[config.mk]
export PLATFORM = asap7
export DESIGN_NAME = ysyx_22051013_stage_skid_reg
export DESIGN_NICKNAME = d
export VERILOG_FILES = /design/src/rtl/ysyx_22051013_pkg.sv /design/src/rtl/ysyx_22051013_fwd_match.sv /design/src/rtl/ysyx_22051013_stage_skid_reg.sv
export SDC_FILE = /design/constraint.sdc
export NUM_CORES = 1
export LEC_CHECK = 0
export ABC_AREA = 1
export BUFFER_PORTS_ARGS = -buffer_cell BUFx2_ASAP7_75t_R
export CAP_MARGIN = 20
export CORE_AREA = 1.2 1.2 33.1 33.3
export CORNER = TC
export DETAILED_ROUTE_END_ITERATION = 10
export DIE_AREA = 0 0 34.3 34.5
export MAX_ROUTING_LAYER = M5
export PLACE_DENSITY = 0.78
export SETUP_SLACK_MARGIN = 40.0
export SLEW_MARGIN = 20
export SYNTH_ARGS = -nofsm -noshare
export SYNTH_HDL_FRONTEND = slang
export SYNTH_HIERARCHICAL = 1
export SYNTH_MINIMUM_KEEP_SIZE = 0
export SYNTH_SLANG_ARGS = --single-unit
[constraint.sdc]
# times in ps, capacitances in fF
create_clock -name clk -period 451 [get_ports clk]
set_clock_uncertainty 15 [all_clocks]
set_input_delay 45.1 -clock clk [delete_from_list [all_inputs] [get_ports clk]]
set_output_delay 45.1 -clock clk [all_outputs]
set_load 2 [all_outputs]
[src/rtl/ysyx_22051013_pkg.sv]
// Shared definitions for the ysyx_22051013 pipeline: occupancy encodings and default field widths.
package ysyx_22051013;

  typedef enum logic [1:0] {
    OCC_EMPTY = 2'd0,
    OCC_ONE   = 2'd1,
    OCC_FULL  = 2'd2
  } occ_e;

  localparam int INST_W    = 32;
  localparam int PC_W      = 64;
  localparam int REGADDR_W = 5;
  localparam int DATA_W    = 64;

endpackage

[src/rtl/ysyx_22051013_fwd_match.sv]
// Single-port forwarding matcher over the two held entries; the younger skid entry wins.
module ysyx_22051013_fwd_match #(
  parameter int ADDR_W = 5,
  parameter int DATA_W = 64
) (
  input  logic [ADDR_W-1:0] addr,
  input  logic              m_valid,
  input  logic              m_rd_ena,
  input  logic [ADDR_W-1:0] m_rd_addr,
  input  logic [DATA_W-1:0] m_rd_data,
  input  logic              s_valid,
  input  logic              s_rd_ena,
  input  logic [ADDR_W-1:0] s_rd_addr,
  input  logic [DATA_W-1:0] s_rd_data,
  output logic              hit,
  output logic [DATA_W-1:0] data
);

  logic addr_nz;
  logic m_hit;
  logic s_hit;

  always_comb begin
    addr_nz = |addr;
    m_hit   = addr_nz & m_valid & m_rd_ena & (m_rd_addr == addr);
    s_hit   = addr_nz & s_valid & s_rd_ena & (s_rd_addr == addr);
    hit     = m_hit | s_hit;
    data    = '0;
    if (s_hit) begin
      data = s_rd_data;
    end else if (m_hit) begin
      data = m_rd_data;
    end
  end

endmodule

[src/rtl/ysyx_22051013_stage_skid_reg.sv]
// Pipeline-stage register with valid/ready handshake, 2-entry skid buffer, flush and forwarding lookup.
module ysyx_22051013_stage_skid_reg
  import ysyx_22051013::*;
#(
  parameter int PAYLOAD_W = 160,
  parameter int RD_ADDR_W = REGADDR_W,
  parameter int RD_DATA_W = DATA_W,
  parameter int N_LOOKUP  = 2
) (
  input  logic                          clk,
  input  logic                          rst,
  input  logic                          flush,
  input  logic                          in_valid,
  output logic                          in_ready,
  input  logic [PAYLOAD_W-1:0]          in_payload,
  input  logic                          in_rd_ena,
  input  logic [RD_ADDR_W-1:0]          in_rd_addr,
  input  logic [RD_DATA_W-1:0]          in_rd_data,
  output logic                          out_valid,
  input  logic                          out_ready,
  output logic [PAYLOAD_W-1:0]          out_payload,
  output logic                          out_rd_ena,
  output logic [RD_ADDR_W-1:0]          out_rd_addr,
  output logic [RD_DATA_W-1:0]          out_rd_data,
  input  logic [N_LOOKUP*RD_ADDR_W-1:0] lookup_addr,
  output logic [N_LOOKUP-1:0]           lookup_hit,
  output logic [N_LOOKUP*RD_DATA_W-1:0] lookup_data,
  output logic [1:0]                    occupancy
);

  logic                 m_valid_q, m_valid_d;
  logic [PAYLOAD_W-1:0] m_payload_q, m_payload_d;
  logic                 m_rd_ena_q, m_rd_ena_d;
  logic [RD_ADDR_W-1:0] m_rd_addr_q, m_rd_addr_d;
  logic [RD_DATA_W-1:0] m_rd_data_q, m_rd_data_d;
  logic                 s_valid_q, s_valid_d;
  logic [PAYLOAD_W-1:0] s_payload_q, s_payload_d;
  logic                 s_rd_ena_q, s_rd_ena_d;
  logic [RD_ADDR_W-1:0] s_rd_addr_q, s_rd_addr_d;
  logic [RD_DATA_W-1:0] s_rd_data_q, s_rd_data_d;
  occ_e                 occ_q, occ_d;
  logic                 in_fire;
  logic                 out_fire;

  // in_ready depends only on the skid flop, which breaks the out_ready -> in_ready path.
  assign in_ready    = ~s_valid_q;
  assign out_valid   = m_valid_q;
  assign out_payload = m_payload_q;
  assign out_rd_ena  = m_valid_q & m_rd_ena_q;
  assign out_rd_addr = m_rd_addr_q;
  assign out_rd_data = m_rd_data_q;
  assign occupancy   = occ_q;
  assign in_fire     = in_valid & in_ready;
  assign out_fire    = m_valid_q & out_ready;

  always_comb begin
    m_valid_d   = m_valid_q;
    m_payload_d = m_payload_q;
    m_rd_ena_d  = m_rd_ena_q;
    m_rd_addr_d = m_rd_addr_q;
    m_rd_data_d = m_rd_data_q;
    s_valid_d   = s_valid_q;
    s_payload_d = s_payload_q;
    s_rd_ena_d  = s_rd_ena_q;
    s_rd_addr_d = s_rd_addr_q;
    s_rd_data_d = s_rd_data_q;
    if (flush) begin
      m_valid_d = 1'b0;
      s_valid_d = 1'b0;
    end else if (!s_valid_q && in_fire && (!m_valid_q || out_fire)) begin
      // Empty, or one entry leaving as a new one arrives: input goes straight to M.
      m_valid_d   = 1'b1;
      m_payload_d = in_payload;
      m_rd_ena_d  = in_rd_ena;
      m_rd_addr_d = in_rd_addr;
      m_rd_data_d = in_rd_data;
    end else if (m_valid_q && !s_valid_q && in_fire) begin
      s_valid_d   = 1'b1;
      s_payload_d = in_payload;
      s_rd_ena_d  = in_rd_ena;
      s_rd_addr_d = in_rd_addr;
      s_rd_data_d = in_rd_data;
    end else if (s_valid_q && out_fire) begin
      m_valid_d   = 1'b1;
      m_payload_d = s_payload_q;
      m_rd_ena_d  = s_rd_ena_q;
      m_rd_addr_d = s_rd_addr_q;
      m_rd_data_d = s_rd_data_q;
      s_valid_d   = 1'b0;
    end else if (out_fire) begin
      m_valid_d = 1'b0;
    end
    occ_d = s_valid_d ? OCC_FULL : (m_valid_d ? OCC_ONE : OCC_EMPTY);
  end

  always_ff @(posedge clk or negedge rst) begin
    if (!rst) begin
      m_valid_q   <= 1'b0;
      m_payload_q <= '0;
      m_rd_ena_q  <= 1'b0;
      m_rd_addr_q <= '0;
      m_rd_data_q <= '0;
      s_valid_q   <= 1'b0;
      s_payload_q <= '0;
      s_rd_ena_q  <= 1'b0;
      s_rd_addr_q <= '0;
      s_rd_data_q <= '0;
      occ_q       <= OCC_EMPTY;
    end else begin
      m_valid_q   <= m_valid_d;
      m_payload_q <= m_payload_d;
      m_rd_ena_q  <= m_rd_ena_d;
      m_rd_addr_q <= m_rd_addr_d;
      m_rd_data_q <= m_rd_data_d;
      s_valid_q   <= s_valid_d;
      s_payload_q <= s_payload_d;
      s_rd_ena_q  <= s_rd_ena_d;
      s_rd_addr_q <= s_rd_addr_d;
      s_rd_data_q <= s_rd_data_d;
      occ_q       <= occ_d;
    end
  end

  genvar gi;
  generate
    for (gi = 0; gi < N_LOOKUP; gi++) begin : g_lookup
      ysyx_22051013_fwd_match #(
        .ADDR_W(RD_ADDR_W),
        .DATA_W(RD_DATA_W)
      ) u_match (
        .addr      (lookup_addr[gi*RD_ADDR_W +: RD_ADDR_W]),
        .m_valid   (m_valid_q),
        .m_rd_ena  (m_rd_ena_q),
        .m_rd_addr (m_rd_addr_q),
        .m_rd_data (m_rd_data_q),
        .s_valid   (s_valid_q),
        .s_rd_ena  (s_rd_ena_q),
        .s_rd_addr (s_rd_addr_q),
        .s_rd_data (s_rd_data_q),
        .hit       (lookup_hit[gi]),
        .data      (lookup_data[gi*RD_DATA_W +: RD_DATA_W])
      );
    end
  endgenerate

endmodule
==> impl_metrics.py, run 1 <==
metrics = {
    "grt": {
        "grt_pass1_vias": 35500,
        "grt_use_total_pct": 17.5,
        "grt_first_pass_wirelength_um": 20700,
        "grt_start_max_net_pins": 84,
        "grt.overflow.total": 0,
    },
    "pwr": {
        "ir_drop_uv": 4570,
        "leakagePower_nw": 490,
        "net-switching-power_mw": 2.04,
        "p_per_area_nw_per_um2": 7810,
        "pwr-share-clk_pct": 19.7,
        "p_comb_share_pct": 46.8,
        "switching_share_pct": 40.9,
        "internal_power_mw": 2.96,
        "pwr-share-seq_pct": 33.5,
    },
    "sta": {
        "fin_tns_setup_ps": -905,
        "post-route-period-util_pct": 106,
        "maxSlewViolCount": 0,
        "hold_violations": 0,
        "setup_viol": 117,
        "setup_slack_ps": -26.0,
        "worst_pin_slew_ps": 300,
        "max_freq_mhz": 2100,
        "rsz0062_at_grt": "true",
        "relSlewSlack_pct": 6.23,
        "fin_crit_ps": 477,
    },
    "detailed_routing": {
        "drc": 0,
        "wl_per_cell_um": 2.62,
        "via_count": 42200,
        "drt_iter0_markers": 913,
        "firstDrtPassIters": 4,
        "via_per_inst": 7.31,
        "drtAntennaViolNets": 0,
        "route.final.wire_length_um": 15100,
    },
    "floorplan": {
        "core_region_area_um2": 1010,
        "start_util_pct": 44.9,
        "rows": 118,
        "dieArea_um2": 1180,
        "dieWidth_um": 34.3,
        "io_pins": 609,
        "die_y_um": 34.5,
    },
    "clock_network": {
        "cts.sinks": 463,
        "clock_path_buffers": 3,
        "cts_buffers": 28,
        "path_clk_slew_ps": 20,
        "h-tree-depth": 1,
        "cts_root_buffer": "BUFx8",
        "clk_latency_ps": 109,
        "cts_tree": "built",
    },
    "worst_setup_path": {
        "cp.required_ps": 391,
        "critical_path_class": "flip-flop to output port",
        "cpMostUsedCell": "BUFx3",
        "cp_max_fo": 15,
        "path_buf_inv": 4,
        "crit_path_top_delay_cell": "DFFASRHQNx1",
        "crit_family": "buffers and inverters",
        "worstSetupEndpointType": "output port",
        "critPathMaxStageDelay_ps": 66,
        "crit_arrival_ps": 417,
        "worstSetupStartpointType": "flip-flop",
        "worstPathCellList": "INVx2 -> XNOR2x2 -> NAND2x2 -> NOR2x2 -> BUFx3 -> BUFx16f -> NAND3x2 -> OAI21x1 -> BUFx3",
    },
    "placed_design": {
        "dp_cells": 4405,
        "place_congestion": 0.627,
        "portBuffers": 608,
        "dp_hpwl_um": 8200,
    },
    "logic_synthesis": {
        "synth-simple-area-share_pct": 17.6,
        "synth_cell_types": 29,
        "synth_comb_area_leader": "compound AO/OA/AOI/OAI gates",
        "synthCells": 3237,
        "synth_compound_area_share_pct": 32.4,
        "ys_ff_latch": 463,
        "yosysTopAreaCell": "DFFASRHQNx1",
        "synth_top_area_share_pct": 38.6,
        "yosys.area_share.adder_pct": 0,
        "syn_area_um2": 455,
        "synthXorXnorAreaFrac_pct": 0.449,
        "syn_avg_cell_area_um2": 0.140,
        "ys_seq_area_share_pct": 38.6,
        "synthTopCellsByArea": "DFFASRHQNx1 (39%), OAI21x1 (29%), NOR3x1 (5.6%), INVx1 (5.0%), NAND3x1 (4.6%)",
        "synth_warnings": 34,
    },
    "finish": {
        "final_cells": 5771,
        "mostFrequentLayoutCells": "BUFx2 (1712), OAI21x1 (1122), INVx1 (503), DFFASRHQNx1 (463), TIEHIx1 (463)",
        "antenna_cells": 0,
        "final_nets": 5701,
        "final_common_cell": "BUFx2",
        "syn2layout_area_growth_pct": 41.0,
        "drive_gt1_share_pct": 42.7,
    },
    "run": {
        "max_cap_viol_count": 0,
    },
    "min_path": {
        "min_path_type": "input pin to flip-flop",
    },
    "status": {
        "violations": "negative setup slack",
        "status": "finished, violations left",
    },
}
==> per-layer routing <==
layer	vias to the layer above	wire (um)	global-route usage [%]
M1	14500	-	-
M2	22700	4250	29.6
M3	4431	7740	28.3
M4	603	2450	4.76
M5	0	704	2.82
M6	0	0	-
M7	-	0	-
==> sequential cells by signal, indices dropped and copies added, names as in the netlist <==
signal,count
out_payload,160
m_rd_ena_q,1
out_valid,1
occupancy,2
s_rd_data_q,64
out_rd_addr,5
s_rd_addr_q,5
s_payload_q,160
s_rd_ena_q,1
out_rd_data,64
==> metrics by stage <==
stage               cell area [um2]  power (mW)  setup WS (ps)  hold WS (ps)  util, %
floorplan                       475        3.04            114          8.94        -
global placement                513        3.42           62.9          45.6     50.7
detailed placement              513        3.44           57.1          46.2     50.7
CTS                             611        4.78          -6.55         -51.4     60.3
global route                    641        5.13          -38.4         0.789     63.2
finish                          641        5.00          -26.0          5.38     63.2
==> synth_stat cells <==
library cell	count
BUFx4	6
INVx2	4
AND2x2	2
NOR2x2	8
INVx1	515
NAND3x1	131
OA21x2	160
BUFx12f	14
XNOR2x2	2
INVx3	4
AO21x1	2
OAI21x1	1122
OR3x1	70
AOI21x1	1
XOR2x1	4
BUFx5	1
BUFx4f	16
XNOR2x1	4
NOR2x1	179
DFFASRHQNx1	463
NAND3x2	2
BUFx2	215
BUFx6f	12
NOR3x1	160
NAND2x1	99
NAND2x2	7
TIEHIx1	1
BUFx3	31
XOR2x2	2
==> logic make-up after synthesis <==
group,after synthesis
buffers and inverters,818
AO/OA/AOI/OAI,1285
XOR/XNOR,12
AND/OR/NAND/NOR,658
other,1
flip-flops,463
==> tightest hold or removal path, delay by kind of cell <==
kind	cells	cell delay, ps
and+or+nand+nor	1	16
buffers and inverters	5	73
==> final timing paths <==
check                                            startpoint                      endpoint  slack [ps]  depth (start not counted)
worst min register to register  s_payload_q[91]$_DFFE_PN0P_   out_payload[91]$_DFFE_PN0P_          50                          3
worst max-delay path             s_rd_addr_q[4]$_DFFE_PN0P_              lookup_data[122]         -26                          9
max in group asynchronous                               rst   out_rd_data[35]$_DFFE_PN0P_         298                          5
worst min-delay path                                  flush           out_valid$_DFF_PN0_           5                          6
min in group asynchronous                               rst  s_payload_q[102]$_DFFE_PN0P_          15                          5
worst max register to register          out_valid$_DFF_PN0_   s_payload_q[85]$_DFFE_PN0P_          21                          7
==> layout make-up <==
cell class | count | area (um2)
fill | 3626 | 373
inverter | 523 | 23.3
sequential | 463 | 176
timing repair buffer | 2021 | 164
tap | 296 | 8.63
clock buffer | 42 | 11.1
tie | 463 | 20.3
multi-input combinational | 1956 | 238
clock inverter | 7 | 0.569
==> repair_timing <==
action | in CTS | in global routing
endpoints found under the hold margin | 550 | 202
setup endpoints to repair | 130 | 141
pin swaps | 23 | 22
gates resized for setup | 258 | 47
setup buffers | 35 | 35
hold buffers | 905 | 315
cloned | 24 | 2
==> power by group through the flow <==
stage / combinational [mW] / sequential [mW] / clock [mW]
floorplan: 1.38 / 1.67 / 0
global placement: 1.74 / 1.68 / 0
finish: 2.34 / 1.68 / 0.984
global route: 2.42 / 1.69 / 1.02
CTS: 2.14 / 1.66 / 0.978
detailed placement: 1.76 / 1.69 / 0
(Power assumes the default switching activity.)
==> inputs of run 2 (changes only) <==
Settings changed: TNS_END_PERCENT from default to 50.
==> run 2 against run 1 <==
The flow finishes with violations (max-slew violations, negative setup slack). Via count fell by 0.26%. Clock-buffer cell count did not move. Maximum frequency rose by 3.4%. Critical path type unchanged. Flip-flop and latch count did not move. Non-clock buffer count fell by 13. Clock power barely moved.
==> impl_metrics.py, run 2 (synthesis results as in run 1) <==
metrics = {
    "pwr": {
        "switching_share_pct": 40.7,
        "internal_power_mw": 2.95,
        "pwr-share-clk_pct": 19.7,
        "ir_drop_uv": 4300,
        "p_comb_share_pct": 46.5,
        "pwr-share-seq_pct": 33.7,
        "p_per_area_nw_per_um2": 7800,
        "leakagePower_nw": 482,
        "net-switching-power_mw": 2.02,
    },
    "detailed_routing": {
        "wl_per_cell_um": 2.58,
        "wl_m2_um": 4210,
        "via_count": 42100,
        "drt_iter0_markers": 883,
        "drc": 0,
        "wl_m3_um": 7620,
        "route.final.wire_length_um": 14900,
        "firstDrtPassIters": 4,
        "m4_length_um": 2410,
        "drtAntennaViolNets": 0,
        "via_per_inst": 7.31,
    },
    "grt": {
        "grt_start_max_net_pins": 84,
        "grt_use_total_pct": 17.3,
        "grt_pass1_vias": 35300,
        "grt_first_pass_wirelength_um": 20500,
        "grt.overflow.total": 0,
    },
    "worst_setup_path": {
        "critical_path_class": "flip-flop to output port",
        "crit_family": "buffers and inverters",
        "crit_arrival_ps": 401,
        "cp_max_fo": 16,
        "worstSetupStartpointType": "flip-flop",
        "critPathMaxStageDelay_ps": 65,
        "cp.required_ps": 391,
        "worstPathCellList": "INVx2 -> XNOR2x2 -> NAND2x2 -> NOR2x2 -> BUFx3 -> BUFx10 -> NAND3x1 -> OAI21x1 -> BUFx2",
        "crit_path_top_delay_cell": "DFFASRHQNx1",
        "worstSetupEndpointType": "output port",
        "path_buf_inv": 4,
    },
    "clock_network": {
        "cts_root_buffer": "BUFx8",
        "cts_tree": "built",
        "clock_path_buffers": 3,
        "h-tree-depth": 1,
        "clk_latency_ps": 110,
        "cts.sinks": 463,
        "path_clk_slew_ps": 17,
        "cts_buffers": 28,
    },
    "finish": {
        "syn2layout_area_growth_pct": 40.1,
        "final_nets": 5688,
        "seqCellArea_um2": 176,
        "final_common_cell": "BUFx2",
        "multi_input_area_um2": 237,
        "fill_cells": 3687,
        "mostFrequentLayoutCells": "BUFx2 (1724), OAI21x1 (1122), INVx1 (503), DFFASRHQNx1 (463), TIEHIx1 (463)",
        "drive_gt1_share_pct": 42.4,
        "fin_util_pct": 62.9,
        "final_area_um2": 637,
        "antenna_cells": 0,
    },
    "sta": {
        "max_freq_mhz": 2170,
        "fin_crit_ps": 461,
        "rsz0062_at_grt": "true",
        "fin_tns_setup_ps": -315,
        "setup_slack_ps": -10.1,
        "hold_violations": 0,
        "post-route-period-util_pct": 102,
        "relSlewSlack_pct": -23.8,
        "maxSlewViolCount": 54,
        "worst_pin_slew_ps": 396,
        "setup_viol": 91,
    },
    "status": {
        "violations": "max-slew violations, negative setup slack",
        "status": "finished, violations left",
    },
    "run": {
        "max_cap_viol_count": 0,
    },
    "placed_design": {
        "portBuffers": 608,
        "place_ws_ps": 57.1,
        "place_congestion": 0.627,
        "placed_cell_area_um2": 513,
        "dp_hpwl_um": 8200,
    },
    "floorplan": {
        "dieWidth_um": 34.3,
        "rows": 118,
        "core_region_area_um2": 1010,
        "io_pins": 609,
        "die_y_um": 34.5,
        "start_util_pct": 44.9,
        "dieArea_um2": 1180,
    },
    "min_path": {
        "min_path_type": "input pin to flip-flop",
    },
}
## run 2: changes by cell type in the layout (fill, tap and decap cells not counted), moves of 2 or more
| cell | change |
|---|---|
| NAND3x1 | +8 |
| BUFx6f | -12 |
| BUFx3 | -13 |
| BUFx12f | -2 |
| BUFx2 | +12 |
| BUFx4f | +4 |
| NAND3x2 | -8 |
## run 2: what timing repair did
item | 4_1_cts | 5_1_grt
setup endpoints to repair | 130 | 147
cloned | 21 | 1
pin swaps | 22 | 34
hold endpoints to repair | 550 | 202
setup buffers | 29 | 34
hold buffers | 905 | 314
gates resized for setup | 201 | 63
## run 2: through the flow
stage / hold WS (ps) / instances / total power, mW
CTS: -51.4 / 5409 / 4.76
global placement: 45.6 / 4405 / 3.42
floorplan: 8.94 / 3699 / 3.04
detailed placement: 46.2 / 4405 / 3.44
finish: 3.99 / 5758 / 4.97
global route: -0.825 / 5758 / 5.10
## run 2: worst reg2reg max path: cells and delay by family (launching register included)
family	cells	stage delay, ps
compound gates	3	207
buf+inv	4	121
flops	1	63
simple gates	1	31
## run 2: layout make-up
cell class | instances | area share (%)
tie | 463 | 3.18
clock inverter | 7 | 0.0893
tap | 296 | 1.36
timing repair buffer | 2008 | 25.3
multi-input combinational | 1956 | 37.2
sequential | 463 | 27.6
inverter | 523 | 3.65
clock buffer | 42 | 1.74
## run 2: power by group through the flow
stage	Sequential [mW]	Combinational [mW]	Clock [mW]
floorplan	1.67	1.38	0
global placement	1.68	1.74	0
detailed placement	1.69	1.76	0
CTS	1.66	2.12	0.978
global route	1.69	2.39	1.02
finish	1.68	2.31	0.981
## run 2: path summary, 6_finish.rpt
kind                                                   from                           end  cells past startpoint  slack (ps)
worst max-delay path             s_rd_addr_q[4]$_DFFE_PN0P_               lookup_data[93]                      9         -10
worst min-delay path                                  flush           out_valid$_DFF_PN0_                      6           4
worst max register to register          out_valid$_DFF_PN0_   out_payload[38]$_DFFE_PN0P_                      8          -6
worst min register to register  s_payload_q[91]$_DFFE_PN0P_   out_payload[91]$_DFFE_PN0P_                      3          50
max in group asynchronous                               rst   out_rd_data[31]$_DFFE_PN0P_                      5         303
min in group asynchronous                               rst  s_payload_q[102]$_DFFE_PN0P_                      5          17
## run 2: per-layer routing
layer	global-route usage [%]	up-vias	part of all wire (%)
M1	-	14400	-
M2	29.7	22500	28
M3	27.9	4484	51
M4	4.56	592	16
M5	2.68	0	4.2
M6	-	0	0
M7	-	-	0
==> inputs of run 3 (changes only) <==
==> constraint.sdc (replaced) <==
# times in ps, capacitances in fF
create_clock -name clk -period 451 [get_ports clk]
set_clock_uncertainty 15 [all_clocks]
set_input_delay 22.55 -clock clk [delete_from_list [all_inputs] [get_ports clk]]
set_output_delay 22.55 -clock clk [all_outputs]
set_load 2 [all_outputs]
==> run 3 against run 2 <==
The flow still finishes with violations (max-slew violations, negative setup slack). Routed wire length is 6.6% higher. Critical path depth is 1 lower. Total power is 1.3% higher. Critical endpoint is now lookup_data[60].
==> impl_metrics.py, run 3 (synthesis results as in run 1) <==
metrics = {
    "sta": {
        "setup_viol": 10,
        "rsz0062_at_grt": "true",
        "fin_tns_setup_ps": -65.5,
        "post-route-period-util_pct": 103,
        "relSlewSlack_pct": -3.60,
        "fin_crit_ps": 464,
        "hold_violations": 0,
        "setup_slack_ps": -12.9,
        "worst_pin_slew_ps": 332,
        "max_freq_mhz": 2160,
        "maxSlewViolCount": 17,
    },
    "finish": {
        "drive_gt1_share_pct": 45.3,
        "final_common_cell": "BUFx2",
        "final_nets": 5994,
        "syn2layout_area_growth_pct": 44.8,
        "mostFrequentLayoutCells": "BUFx2 (2027), OAI21x1 (1122), INVx1 (504), DFFASRHQNx1 (463), TIEHIx1 (463)",
        "final_area_um2": 658,
        "antenna_cells": 0,
        "fill_cells": 3521,
    },
    "worst_setup_path": {
        "cp_max_fo": 30,
        "crit_arrival_ps": 426,
        "rr_worst_depth": 9,
        "reg2reg_from": "occupancy[1]$_DFF_PN0_",
        "worstPathCellList": "INVx2 -> XNOR2x2 -> NAND2x2 -> NOR2x2 -> BUFx12f -> NAND3x1 -> OAI21x1 -> BUFx3",
        "crit_path_top_delay_cell": "DFFASRHQNx1",
        "cp.required_ps": 413,
        "critical_path_class": "flip-flop to output port",
        "critPathMaxStageDelay_ps": 67,
        "r2r-end": "out_payload[81]$_DFFE_PN0P_",
        "worstSetupEndpointType": "output port",
        "path_buf_inv": 3,
        "r2r_slack_ps": 32,
        "worstSetupStartpointType": "flip-flop",
        "crit_family": "simple AND/OR/NAND/NOR gates",
    },
    "grt": {
        "grt.overflow.total": 0,
        "grt_pass1_vias": 35300,
        "grt_use_total_pct": 17.1,
        "grt_start_max_net_pins": 87,
        "grt_first_pass_wirelength_um": 20200,
    },
    "status": {
        "status": "finished, violations left",
        "violations": "max-slew violations, negative setup slack",
    },
    "placed_design": {
        "placed_cell_area_um2": 514,
        "dp_hpwl_um": 8160,
        "place_congestion": 0.640,
        "portBuffers": 608,
    },
    "detailed_routing": {
        "drc": 0,
        "drt_iter0_markers": 1082,
        "firstDrtPassIters": 4,
        "via_count": 44100,
        "route.final.wire_length_um": 15800,
        "wl_per_cell_um": 2.61,
        "drtAntennaViolNets": 0,
        "via_per_inst": 7.26,
    },
    "clock_network": {
        "clock_path_buffers": 3,
        "cts_tree": "built",
        "cts_buffers": 27,
        "clk_latency_ps": 101,
        "cts_root_buffer": "BUFx8",
        "path_clk_slew_ps": 20,
        "cts.sinks": 463,
        "h-tree-depth": 1,
    },
    "pwr": {
        "leakagePower_nw": 500,
        "ir_drop_uv": 3440,
        "p_per_area_nw_per_um2": 7650,
    },
    "min_path": {
        "min_path_type": "input pin to flip-flop",
        "min_from": "in_payload[25]",
        "holdPathEnd": "s_payload_q[25]$_DFFE_PN0P_",
        "whs_path_depth": 7,
    },
    "floorplan": {
        "io_pins": 609,
        "dieWidth_um": 34.3,
        "start_util_pct": 44.9,
        "rows": 118,
        "dieArea_um2": 1180,
        "die_y_um": 34.5,
        "core_region_area_um2": 1010,
    },
    "run": {
        "max_cap_viol_count": 0,
    },
}
run 3: cell types whose count changed in the layout (fill, tap and decap cells not counted), moves of 3 or more:
cell / before / now
BUFx3: 195 / 198
BUFx8: 10 / 16
BUFx6f: 43 / 48
BUFx12f: 23 / 15
NAND3x1: 79 / 86
BUFx4f: 4 / 1
BUFx2: 1724 / 2027
NAND3x2: 54 / 47
run 3: timing repair:
| action | 4_1_cts | 5_1_grt |
|---|---|---|
| endpoints found under the hold margin | 565 | 365 |
| pin swaps | 24 | 46 |
| hold buffers | 905 | 625 |
| endpoints found under the setup margin | 130 | 181 |
| setup buffers | 35 | 24 |
| cloned | 14 | 6 |
run 3: report_power, final:
group | internal [mW] | leakage, nW | switching [mW]
Combinational | 0.984 | 399 | 1.40
Sequential | 1.49 | 83.1 | 0.190
Clock | 0.497 | 17.3 | 0.470
Total | 2.97 | 500 | 2.06
run 3: metal layers:
metal  vias to the layer above  routed length [um]  GRT usage (%)
M2                       23500                4410           29.1
M7                           -                   0              -
M4                         654                2560           5.17
M3                        4830                8140           27.1
M1                       15100                   -              -
M6                           0                   0              -
M5                           0                 730           2.65
run 3: final cells by class:
| cell class | instances | area (um2) | share of cell area, % |
|---|---|---|---|
| clock buffer | 40 | 10.5 | 1.59 |
| tap | 296 | 8.63 | 1.31 |
| tie | 463 | 20.3 | 3.08 |
| multi-input combinational | 1955 | 236 | 35.8 |
| sequential | 463 | 176 | 26.7 |
| clock inverter | 9 | 1.15 | 0.175 |
| inverter | 523 | 23.2 | 3.53 |
| timing repair buffer | 2316 | 183 | 27.8 |
run 3: worst max-delay path by stage:
stage               slack (ps)          endpoint                       start  cells after the start
floorplan                  137  lookup_data[100]         out_valid$_DFF_PN0_                     10
global placement            61  lookup_data[127]         out_valid$_DFF_PN0_                     10
detailed placement          58   lookup_data[75]         out_valid$_DFF_PN0_                     10
CTS                         15  lookup_data[104]  s_rd_addr_q[4]$_DFFE_PN0P_                     11
global route               -27   lookup_data[60]  s_rd_addr_q[4]$_DFFE_PN0P_                      8
finish                     -13   lookup_data[60]  s_rd_addr_q[4]$_DFFE_PN0P_                      8
run 3: worst register-to-register path: stages (launching register included):
cell and delay [ps]:
DFFASRHQNx1 64, BUFx3 30, NAND2x2 12, BUFx10 30, BUFx10 48, OAI21x1 111, OAI21x1 23, BUFx2 29
OAI21x1 12, BUFx2 25
run 3: metrics by stage:
| stage | util (%) | hold slack (ps) | worst slack [ps] | cells | power (mW) |
|---|---|---|---|---|---|
| after detailed placement | 50.7 | 26.3 | 58.3 | 4407 | 3.44 |
| after global routing | 64.9 | -0.863 | -27.1 | 6065 | 5.16 |
| after floorplan | - | -13.6 | 137 | 3699 | 3.04 |
| after global placement | 50.7 | 25.4 | 61.3 | 4407 | 3.42 |
| after CTS | 59.8 | -73.3 | 14.9 | 5410 | 4.75 |
| final | 64.9 | 4.61 | -12.9 | 6065 | 5.04 |
